$ cat src/rtl/reqack_sink.sv
// Terminating responder for the 4-phase req/ack bundled-data protocol: buffers words in a
// DEPTH-entry FIFO and exposes them on valid/ready. Define REQACK_SINK_CDC_EN to synchronize req.
module reqack_sink #(
    parameter int DWIDTH = 1,
    parameter int DEPTH  = 2
) (
    input  logic                       clk,
    input  logic                       rst_n,
    input  logic                       req,
    output logic                       ack,
    input  logic [DWIDTH-1:0]          i_dat,
    output logic                       o_valid,
    input  logic                       o_ready,
    output logic [DWIDTH-1:0]          o_dat,
    output logic [$clog2(DEPTH):0]     level,
    output logic                       proto_err
);
    localparam int PW = $clog2(DEPTH);
    localparam int LW = PW + 1;
    localparam logic [LW-1:0] FULL_LVL = LW'(DEPTH);

    // Handshake contract: upstream raises req with i_dat stable; ack rises once the word is
    // stored; upstream drops req; ack drops. The local side moves a word when o_valid & o_ready.

    typedef enum logic {IDLE = 1'b0, ACKED = 1'b1} state_t;

    state_t            state_q, state_d;
    logic              req_i;
    logic              req_d;
    logic              push, pop;
    logic [PW-1:0]     wr_ptr, rd_ptr;
    logic [DWIDTH-1:0] mem [DEPTH];

`ifdef REQACK_SINK_CDC_EN
    logic req_s1, req_s2;

    always_ff @(posedge clk or negedge rst_n) begin
        if (!rst_n) begin
            req_s1 <= 1'b0;
            req_s2 <= 1'b0;
        end else begin
            req_s1 <= req;
            req_s2 <= req_s1;
        end
    end

    assign req_i = req_s2;
`else
    assign req_i = req;
`endif

    // Full is judged on the registered level, so a same-cycle pop never frees a slot early.
    assign push    = (state_q == IDLE) && req_i && (level < FULL_LVL);
    assign o_valid = (level != '0);
    assign pop     = o_valid && o_ready;
    assign o_dat   = mem[rd_ptr];

    always_ff @(posedge clk or negedge rst_n) begin
        if (!rst_n) state_q <= IDLE;
        else        state_q <= state_d;
    end

    always_comb begin
        state_d = state_q;
        case (state_q)
            IDLE:    if (push)   state_d = ACKED;
            ACKED:   if (!req_i) state_d = IDLE;
            default:             state_d = IDLE;
        endcase
    end

    always_comb begin
        ack = 1'b0;
        if (state_q == ACKED) ack = 1'b1;
    end

    always_ff @(posedge clk or negedge rst_n) begin
        if (!rst_n) begin
            req_d     <= 1'b0;
            proto_err <= 1'b0;
        end else begin
            req_d <= req_i;
            // A req withdrawn before it was acknowledged is a protocol violation.
            if (req_d && !req_i && !ack && (state_q == IDLE)) proto_err <= 1'b1;
        end
    end

    always_ff @(posedge clk or negedge rst_n) begin
        if (!rst_n) begin
            wr_ptr <= '0;
            rd_ptr <= '0;
            level  <= '0;
        end else begin
            if (push) wr_ptr <= wr_ptr + 1'b1;
            if (pop)  rd_ptr <= rd_ptr + 1'b1;
            case ({push, pop})
                2'b10:   level <= level + 1'b1;
                2'b01:   level <= level - 1'b1;
                default: level <= level;
            endcase
        end
    end

    always_ff @(posedge clk) begin
        if (push) mem[wr_ptr] <= i_dat;
    end

    a_no_push_full: assert property (@(posedge clk) disable iff (!rst_n)
        !(push && (level == FULL_LVL)));
    a_no_pop_empty: assert property (@(posedge clk) disable iff (!rst_n)
        !(pop && (level == '0)));
    a_level_range: assert property (@(posedge clk) disable iff (!rst_n)
        level <= FULL_LVL);

endmodule

$ cat config.mk
export PLATFORM = ihp-sg13g2
export DESIGN_NAME = reqack_sink
export DESIGN_NICKNAME = d
export VERILOG_FILES = /design/src/rtl/reqack_sink.sv
export SDC_FILE = /design/constraint.sdc
export NUM_CORES = 1
export LEC_CHECK = 0
export BUFFER_PORTS_ARGS = -buffer_cell sg13g2_buf_2
export CORE_AREA = 20 20 83 86
export DETAILED_ROUTE_END_ITERATION = 10
export DIE_AREA = 0 0 103 106
export PLACE_DENSITY_LB_ADDON = 0.1
export SLEW_MARGIN = 20
export SYNTH_ARGS = -nofsm -noshare
export SYNTH_HDL_FRONTEND = slang
export SYNTH_SLANG_ARGS = --single-unit
$ cat constraint.sdc
create_clock -name clk -period 1.1 [get_ports clk]
set_input_delay 0.22 -clock clk [delete_from_list [all_inputs] [get_ports clk]]
set_output_delay 0.22 -clock clk [all_outputs]
set_load 0.005 [all_outputs]
## After elaboration in Yosys (flattened, before gate mapping)

Memory sizes are Yosys's and may differ from the RTL's.
Index checks and enable logic that the tools add are counted.

| storage, ports and cells | value |
|---|---|
| register bits | 7 |
| memory bits (writable) | 2 |
| input port bits | 5 |
| output and inout port bits | 6 |
| logic and storage cells | 31 |
| memories kept | 1 |

Memories:

| name | words | bits a word | rd ports | clocked after memory_dff | wr ports | RTL line | RTL |
|---|---|---|---|---|---|---|---|
| mem | 2 | 1 | 1 | 0 | 1 | 32 | `logic [DWIDTH-1:0] mem [DEPTH];` |

| operators by class | value |
|---|---|
| add/sub/neg operators | 4 |
| order comparisons | 1 |
| eq/ne operators | 2 |
| multiplexer cells | 6 |
| bitwise gates (word level) | 1 |
| reduce and logical (&&, ||, !) cells | 10 |

Operators with widths:

| kind | count |
|---|---|
| $logic_and A1 B1 Y1 | 6 |
| $mux W1 | 4 |
| $pmux W2 S2 | 1 |
| $reduce_bool A2 Y1 | 2 |
| $add A1 B1 Y1 const B | 2 |
| $add A2 B1 Y2 const B | 1 |
| $eq A2 B1 Y1 const B | 1 |
| $eq A2 B2 Y1 const B | 1 |
| $logic_not A1 Y1 | 2 |
| $lt A2 B2 Y1 const B | 1 |
| $pmux W1 S2 | 1 |
| $sub A2 B1 Y2 const B | 1 |
| $not A1 Y1 | 1 |

## Depth between registers and ports, before layout

Gate-level depths: netlist of the first run.

| logic depth | value |
|---|---|
| depth in word-level cells | 5 |
| mapped depth | 4 |
| gate-level depth less buffers | 4 |

## Worst setup path after synthesis of the first run

OpenSTA, ideal clock, no wires.

| path | value |
|---|---|
| path type | register to register |
| from | reg state_q |
| to | reg level[0] |
| setup time | 0.128 ns |
| arrival time | 0.626 ns |
| data required time | 0.972 ns |
| slack | 0.347 ns |
| stages on the path, launching flop included | 5 |
| clock period less this slack | 0.753 ns |
| path through | dfrbpq_1 > nand2b_2 > nor2_2 > mux2_2 > o21ai_1 |

| on the way | value |
|---|---|
| cells in the longest elaborated chain, start to end | 5 |
| elaborated cells on any way between the ends | 7 |

RTL lines:

| item | RTL line | RTL |
|---|---|---|
| start, declared | 27 | `state_t state_q, state_d;` |
| start signal, assigned | 60 | `else state_q <= state_d;` |
| $not A1 Y1 (*) | 53 | `assign push = (state_q == IDLE) && req_i && (level < FULL_LVL);` |
| $logic_and A1 B1 Y1 (*) (2 in series) | 53 |  |
| $eq A2 B1 Y1 / $eq A2 B2 Y1 (equally long branches) | 96 | `case ({push, pop})` |
| $pmux W2 S2 / $reduce_bool A2 Y1 (equally long branches) | n/a |  |
| end signal, assigned | 97 | `2'b10: level <= level + 1'b1;` |
| end signal, assigned | 98 | `2'b01: level <= level - 1'b1;` |
| end signal, assigned | 99 | `default: level <= level;` |
| end, declared | 15 | `output logic [$clog2(DEPTH):0] level,` |

Every way passes the cells marked *; elsewhere a longest branch is shown, timed or not.
A chain may end at the register's enable or synchronous reset.

## Worst setup path in the final report of the first run

| path | value |
|---|---|
| from | reg level[1] |
| to | out o_valid |

| on the way | value |
|---|---|
| cells in the longest elaborated chain, start to end | 1 |

RTL lines:

| item | RTL line | RTL |
|---|---|---|
| $reduce_bool A2 Y1 | 54 | `assign o_valid = (level != '0);` |
| end, declared | 12 | `output logic o_valid,` |

No other way between the ends.

==> impl_metrics.toml, run 1 <==
[yosys]
ys_ff_latch = 9
yosysTopAreaCell = "dfrbpq_1"
synth_area_um2 = 713
synthXorXnorAreaFrac = 0.0407
synth.mux.area_fraction = 0.104
yosys-top-cells-area = "dfrbpq_1 (62%), mux2_1 (7.6%), o21ai_1 (3.8%)"
ys_seq_area_frac = 0.618
yosys.area.top_type_share = 0.618
synth_compound_area_frac = 0.0687
ys_types = 19
yosys.area_share.simple = 0.142
synth_comb_area_leader = "simple AND/OR/NAND/NOR gates"
ys_warn_count = 1
syn_inst = 34
syn_area_per_cell_um2 = 21.0

[place]
port_buffers = 10
dpl-instance-area_um2 = 811
dp_cells = 45
hpwl_um = 918
pre_cts_slack_ns = 0.249
place_congestion = 0.492

[sta]
fin_hold_ws_ns = 0.166
fmax_mhz = 1180
fin_crit_ns = 0.846
fin_skew_ns = 0.00457
hold_viol = 0
report.final.slew_viol_count = 0
slew_headroom = 0.944
drv_fanout = 0
setup_violations = 0
grt_setup_unrepaired = "no"
period_share = 0.769
setup_tns_ns = 0
tightest_slew_ns = 0.139
fin_ws_ns = 0.254

[clock_network]
cts_made_buffers = 3
clock-sinks = 9
clk_pin_slew_ns = 0.06
post_cts_resized = 0
clock_latency_ns = 0.16
cts_hold_buf = 0
h-tree-depth = 1
cts-root-buf = "buf_2"
cts_setup_buffers = 0
cts_tree = "done"
clockBufferDepth = 2

[pwr]
power_mw = 1.02
p_leak_nw = 183
power_density_mw_per_mm2 = 1210
ir_drop_mv = 4.95

[setup_path]
cp-start-kind = "flop"
crit_start = "level[1]$_DFFE_PN0P_"
reg2reg_slack_ns = 0.28
end_kind = "primary output"
worstSetupPathType = "flop to primary output"
r2r-end = "level[0]$_DFFE_PN0P_"
critPathMaxFanout = 7
required_ns = 0.88
critPathArrivalTime_ns = 0.63
reg2reg_from = "state_q$_DFF_PN0_"
critPathCapture = "o_valid"
r2r.worst_path.cells = 4

[layout]
area_delta_synth_final_pct = 18.3
fin_cells = 49
layout_common_cells = "buf_2 (13), dfrbpq_1 (9)"
finalInstanceArea_um2 = 844
fin_util = 0.224
drive_above_1_share = 0.347
fill_cells = 281
final_common_cell = "buf_2"
diodes = 0
nets = 55

[floorplan]
start_util = 0.189
ios = 11
dieWidth_um = 103
rows = 16
die_area_mm2 = 0.0109
die_y_um = 106
tap_cells = 0
coreArea_mm2 = 0.00377

[route]
ant_nets = 0
drt-initial-drc-count = 4
detail_route.wl_per_cell_um = 23.5
routed_wl_mm = 1.15
vias = 262
avgViaCountPerCell = 5.35
drt-pass1-iter-count = 3
drc = 0

[grt]
grt_pass1_wl_mm = 1.74
antenna_found_initial = 0
grt_use_total = 0.0165
grt_pass1_vias = 306
grt_start_max_net_pins = 8
overflow = 0

[job]
cap_violations = 0

[worst_hold_path]
hold_path.class = "primary input to flop"
hp-start = "req"

[run_status]
status = "finished, final reports clean"
## critical path, stage by stage (launching register included)
cell and delay [ns]:
dfrbpq_1 0.25, or2_1 0.14, buf_2 0.08
## synth_stat cells
master and n:
mux2_1 3, nor2_2 1, xor2_1 1, a21oi_1 1, and2_1 1, inv_1 2, dfrbpq_1 9, tiehi 1
mux2_2 1, nand2b_2 1, xnor2_1 1, or2_1 1, nand2_2 1, nand2b_1 1, nor3_1 1, a21o_1 1
o21ai_1 3, nand2_1 3, nor2_1 1
## report_power, final
part | internal, mW | switching, mW
combinational | 0.149 | 0.0844
sequential | 0.592 | 0.0648
clock | 0.0570 | 0.0741
## sequential cells by signal, indices dropped and copies added (netlist names)
signal,flops
wr_ptr,1
state_q,1
level,2
proto_err,1
mem,2
rd_ptr,1
req_d,1
## per-layer routing
metal	share of wire	global-route usage	vias to the layer above	routed length, µm
Metal3	0.54	0.0326	2	626
Metal2	0.45	0.0331	115	522
Metal5	0	0	-	0
Metal4	0.0017	0	0	2
Metal1	-	-	145	-
## worst min path at each step
stage / endpoint / cells past startpoint
after floorplan: req_d$_DFF_PN0_ / 0
after global placement: proto_err$_DFFE_PN0P_ / 1
after detailed placement: proto_err$_DFFE_PN0P_ / 1
after CTS: req_d$_DFF_PN0_ / 1
after global routing: req_d$_DFF_PN0_ / 1
final: req_d$_DFF_PN0_ / 1
## cells by family (layout without fill, tap and decap cells)
kind of cell / Yosys count / after routing
buffers and inverters: 2 / 16
other: 1 / 2
AOI/OAI and AO/OA: 5 / 5
muxes: 4 / 4
DFF: 9 / 9
xor gates and xnor gates: 2 / 2
and+or+nand+nor: 11 / 11
## final cells by class
class / count / area (µm²) / area share
clock buffer: 3 / 27.2 / 0.0323
clock inverter: 1 / 5.44 / 0.00645
inverter: 2 / 10.9 / 0.0129
multi-input combinational: 22 / 254 / 0.301
sequential: 9 / 441 / 0.523
tie: 2 / 14.5 / 0.0172
timing repair buffer: 10 / 90.7 / 0.108
Power figures use the tool's default switching activity.
==> run 2, diff against run 1 <==
==> constraint.sdc (replaced) <==
create_clock -name clk -period 0.8 [get_ports clk]
set_input_delay 0.16 -clock clk [delete_from_list [all_inputs] [get_ports clk]]
set_output_delay 0.16 -clock clk [all_outputs]
set_load 0.005 [all_outputs]
==> impl_metrics.toml, run 2 (same netlist as run 1, synthesis figures left out) <==
[layout]
fill_cells = 275
final_common_cell = "buf_2"
diodes = 0
nets = 61
area_delta_synth_final_pct = 24.7
largestRegisters = "level (2), mem (2)"
drive_above_1_share = 0.327
layout_common_cells = "buf_2 (13), dfrbpq_1 (8), buf_1 (6)"
fin_util = 0.236

[grt]
overflow = 0
grt_use_total = 0.0175
grt_start_max_net_pins = 8
grt_pass1_wl_mm = 1.88
antenna_found_initial = 0
grt_pass1_vias = 299

[route]
drt-pass1-iter-count = 4
ant_nets = 0
drt-initial-drc-count = 4
avgViaCountPerCell = 5.00
detail_route.wl_per_cell_um = 22.1
routed_wl_mm = 1.22
drc = 0
vias = 275

[clock_network]
clock-sinks = 9
clockBufferDepth = 2
cts_tree = "done"
cts-root-buf = "buf_2"
clock_latency_ns = 0.16
h-tree-depth = 1
cts_hold_buf = 0
cts_made_buffers = 3
clk_pin_slew_ns = 0.05

[floorplan]
rows = 16
die_y_um = 106
tap_cells = 0
die_area_mm2 = 0.0109
coreArea_mm2 = 0.00377
start_util = 0.189
dieWidth_um = 103
ios = 11

[sta]
setup_violations = 0
fin_skew_ns = 0.00191
slew_headroom = 0.954
hold_viol = 0
period_share = 0.966
report.final.slew_viol_count = 0
fin_hold_ws_ns = 0.107
grt_setup_unrepaired = "yes"
drv_fanout = 0
fin_crit_ns = 0.772
fin_ws_ns = 0.0275
fmax_mhz = 1290
tightest_slew_ns = 0.116

[pwr]
ir_drop_mv = 3.06
p_leak_nw = 182
power_density_mw_per_mm2 = 1620

[setup_path]
required_ns = 0.84
end_kind = "flop"
worstSetupPathType = "flop to flop"
critPathMaxFanout = 4
critPathArrivalTime_ns = 0.81
cp-start-kind = "flop"

[place]
pre_cts_slack_ns = 0.00292
place_congestion = 0.499
hpwl_um = 965
port_buffers = 10

[worst_hold_path]
hold_path.class = "primary input to flop"

[job]
cap_violations = 0

[run_status]
status = "finished, final reports clean"
[run 2: metal layers]
metal | track usage | wire, µm | vias up
Metal3 | 0.0290 | 622 | 4
Metal4 | 0 | 11 | 0
Metal2 | 0.0432 | 581 | 114
Metal1 | - | - | 157
Metal5 | 0 | 0 | -
[run 2: stage by stage]
stage | cell area, µm² | instances | TNS (ns) | power [mW]
final | 889 | 55 | 0 | 1.44
after global routing | 889 | 55 | -0.0509 | 1.53
after CTS | 875 | 53 | 0 | 1.45
after detailed placement | 833 | 48 | 0 | 1.26
after global placement | 833 | 48 | 0 | 1.25
after floorplan | 720 | 35 | 0 | 1.10
[run 2: critical path, stage by stage, from the launching register on]
cell and delay (ns):
dfrbpq_1 0.19, nand2b_2 0.12, nor2_2 0.11, mux2_2 0.20, o21ai_1 0.04
[run 2: report_power, final]
part           switching (mW)  internal, mW  total (mW)
clock                  0.0993        0.0783       0.178
sequential             0.0822         0.819       0.902
combinational           0.132         0.228       0.360
total                   0.313          1.13        1.44
[run 2: layout make-up]
type,count,area (µm²),share of cell area
timing repair buffer,16,134,0.151
multi-input combinational,22,254,0.286
clock buffer,3,27.2,0.0306
inverter,2,10.9,0.0122
tie,2,14.5,0.0163
clock inverter,1,5.44,0.00612
sequential,9,443,0.498
[run 2: worst paths after layout]
kind	end	slack [ns]	cells after the start	startpoint
setup / recovery	level[0]$_DFFE_PN0P_	0.03	4	state_q$_DFF_PN0_
hold / removal	req_d$_DFF_PN0_	0.11	1	req
setup reg to reg	level[0]$_DFFE_PN0P_	0.03	4	state_q$_DFF_PN0_
hold reg to reg	proto_err$_DFFE_PN0P_	0.29	1	proto_err$_DFFE_PN0P_
max in group asynchronous	state_q$_DFF_PN0_	0.54	1	rst_n
min in group asynchronous	rd_ptr$_DFFE_PN0P_	0.24	1	rst_n
[run 2: timing repair]
item	in CTS	in global routing
cloned	0	0
endpoints found under the hold margin	0	0
endpoints found under the setup margin	2	4
pin swaps	1	1
setup buffers	1	2
resized for setup	1	0
==> run 3, diff against run 2 <==
--- a/config.mk
+++ b/config.mk
@@ -9,6 +9,7 @@
 export CORE_AREA = 20 20 83 86
 export DETAILED_ROUTE_END_ITERATION = 10
 export DIE_AREA = 0 0 103 106
+export MAX_ROUTING_LAYER = Metal4
 export PLACE_DENSITY_LB_ADDON = 0.1
 export SLEW_MARGIN = 20
 export SYNTH_ARGS = -nofsm -noshare
==> constraint.sdc (replaced) <==
create_clock -name clk -period 0.9 [get_ports clk]
set_input_delay 0.18 -clock clk [delete_from_list [all_inputs] [get_ports clk]]
set_output_delay 0.18 -clock clk [all_outputs]
set_load 0.005 [all_outputs]
==> impl_metrics.toml, run 3 (same netlist as run 1, synthesis figures left out) <==
[run_status]
status = "finished, final reports clean"

[layout]
nets = 55
drive_above_1_share = 0.347
diodes = 0
area_delta_synth_final_pct = 18.3
largestRegisters = "level (2), mem (2)"
layout_common_cells = "buf_2 (13), dfrbpq_1 (9)"
final_common_cell = "buf_2"
fin_cells = 49
fill_cells = 271

[floorplan]
coreArea_mm2 = 0.00377
ios = 11
tap_cells = 0
rows = 16
dieWidth_um = 103
die_area_mm2 = 0.0109
die_y_um = 106
start_util = 0.189

[setup_path]
max_stage_delay_ns = 0.21
path_cells = "nand2b_2 > nor2_2 > mux2_2 > o21ai_1"
worst_path_max_delay_cell = "dfrbpq_1"
reg2reg_slack_ns = 0.06
cp-start-kind = "flop"
worstSetupPathType = "flop to flop"
r2r.worst_path.cells = 4
reg2reg_from = "state_q$_DFF_PN0_"
required_ns = 0.93
critPathArrivalTime_ns = 0.87
r2r-end = "level[0]$_DFFE_PN0P_"
critPathMaxFanout = 4
end_kind = "flop"

[route]
vias = 265
drt-initial-drc-count = 3
avgViaCountPerCell = 5.41
drc = 0
wl_metal3_um = 619
wl_metal4_um = 0
detail_route.wl_per_cell_um = 25.5
drt-pass1-iter-count = 2
routed_wl_mm = 1.25
ant_nets = 0
wl_metal2_um = 629

[grt]
grt_pass1_wl_mm = 1.87
overflow = 0
grt_start_max_net_pins = 8
grt_use_total = 0.0253
grt_pass1_vias = 296
antenna_found_initial = 0

[clock_network]
clock-sinks = 9
cts_made_buffers = 3
post_cts_resized = 0
h-tree-depth = 1
cts_tree = "done"
cts_setup_buffers = 0
clock_latency_ns = 0.16
clk_pin_slew_ns = 0.05
cts_hold_buf = 0
cts-root-buf = "buf_2"
clockBufferDepth = 2

[sta]
slew_headroom = 0.939
setup_tns_ns = 0
fin_skew_ns = 0.000570
hold_viol = 0
fmax_mhz = 1200
tightest_slew_ns = 0.152
drv_fanout = 0
report.final.slew_viol_count = 0
setup_violations = 0
fin_ws_ns = 0.0636
fin_crit_ns = 0.836
period_share = 0.929
grt_setup_unrepaired = "no"

[place]
port_buffers = 10
place_congestion = 0.607
hpwl_um = 989
pre_cts_slack_ns = 0.0657
dp_cells = 45

[worst_hold_path]
hp-start = "req"
hold_path_end = "req_d$_DFF_PN0_"
min_path_cells = 1
hold_path.class = "primary input to flop"

[pwr]
power_density_mw_per_mm2 = 1480
p_leak_nw = 185
ir_drop_mv = 4.86

[job]
cap_violations = 0
==> run 3: cell types whose count changed in the layout (fill, tap and decap cells not counted) <==
| cell | previous run | this run |
|---|---|---|
| dfrbpq_2 | 1 | 0 |
| buf_1 | 6 | 0 |
| dfrbpq_1 | 8 | 9 |
==> run 3: power breakdown <==
part           switching, mW  internal (mW)
registers             0.0825          0.724
clock network         0.0862         0.0695
logic                  0.105          0.182
==> run 3: final cells by class <==
| cell class | count | area, µm² | area share |
|---|---|---|---|
| tie | 2 | 14.5 | 0.0172 |
| sequential | 9 | 441 | 0.523 |
| timing repair buffer | 10 | 90.7 | 0.108 |
| clock inverter | 1 | 5.44 | 0.00645 |
| clock buffer | 3 | 27.2 | 0.0323 |
| multi-input combinational | 22 | 254 | 0.301 |
| inverter | 2 | 10.9 | 0.0129 |
==> run 3: stage by stage <==
step,util,power (mW),hold WS [ns],cell area [µm²]
final,0.224,1.25,0.132,844
after global routing,0.224,1.33,0.114,844
after CTS,0.224,1.27,0.128,844
after detailed placement,0.215,1.11,0.277,811
after global placement,0.215,1.10,0.271,811
after floorplan,-,0.974,0.212,720
==> run 3: worst max path at each step <==
stage	slack (ns)	endpoint	startpoint
final	0.06	level[0]$_DFFE_PN0P_	state_q$_DFF_PN0_
after global routing	0.008	level[0]$_DFFE_PN0P_	state_q$_DFF_PN0_
after CTS	0.05	level[0]$_DFFE_PN0P_	state_q$_DFF_PN0_
after detailed placement	0.07	level[0]$_DFFE_PN0P_	req
after global placement	0.1	level[0]$_DFFE_PN0P_	req
after floorplan	0.15	level[0]$_DFFE_PN0P_	state_q$_DFF_PN0_
==> run 3: worst max-delay path: cells and delay by family, from the launching register on <==
kind | cells | cell delay [ns]
AND/OR/NAND/NOR | 2 | 0.26
flip-flops | 1 | 0.21
multiplexers | 1 | 0.20
AO/OA/AOI/OAI | 1 | 0.04
==> run 3: per-layer routing <==
metal / share of wire / up-vias / global-route usage
Metal5: 0 / - / -
Metal4: 0 / 0 / 0
Metal3: 0.50 / 0 / 0.0303
Metal2: 0.50 / 119 / 0.0437
Metal1: - / 146 / -
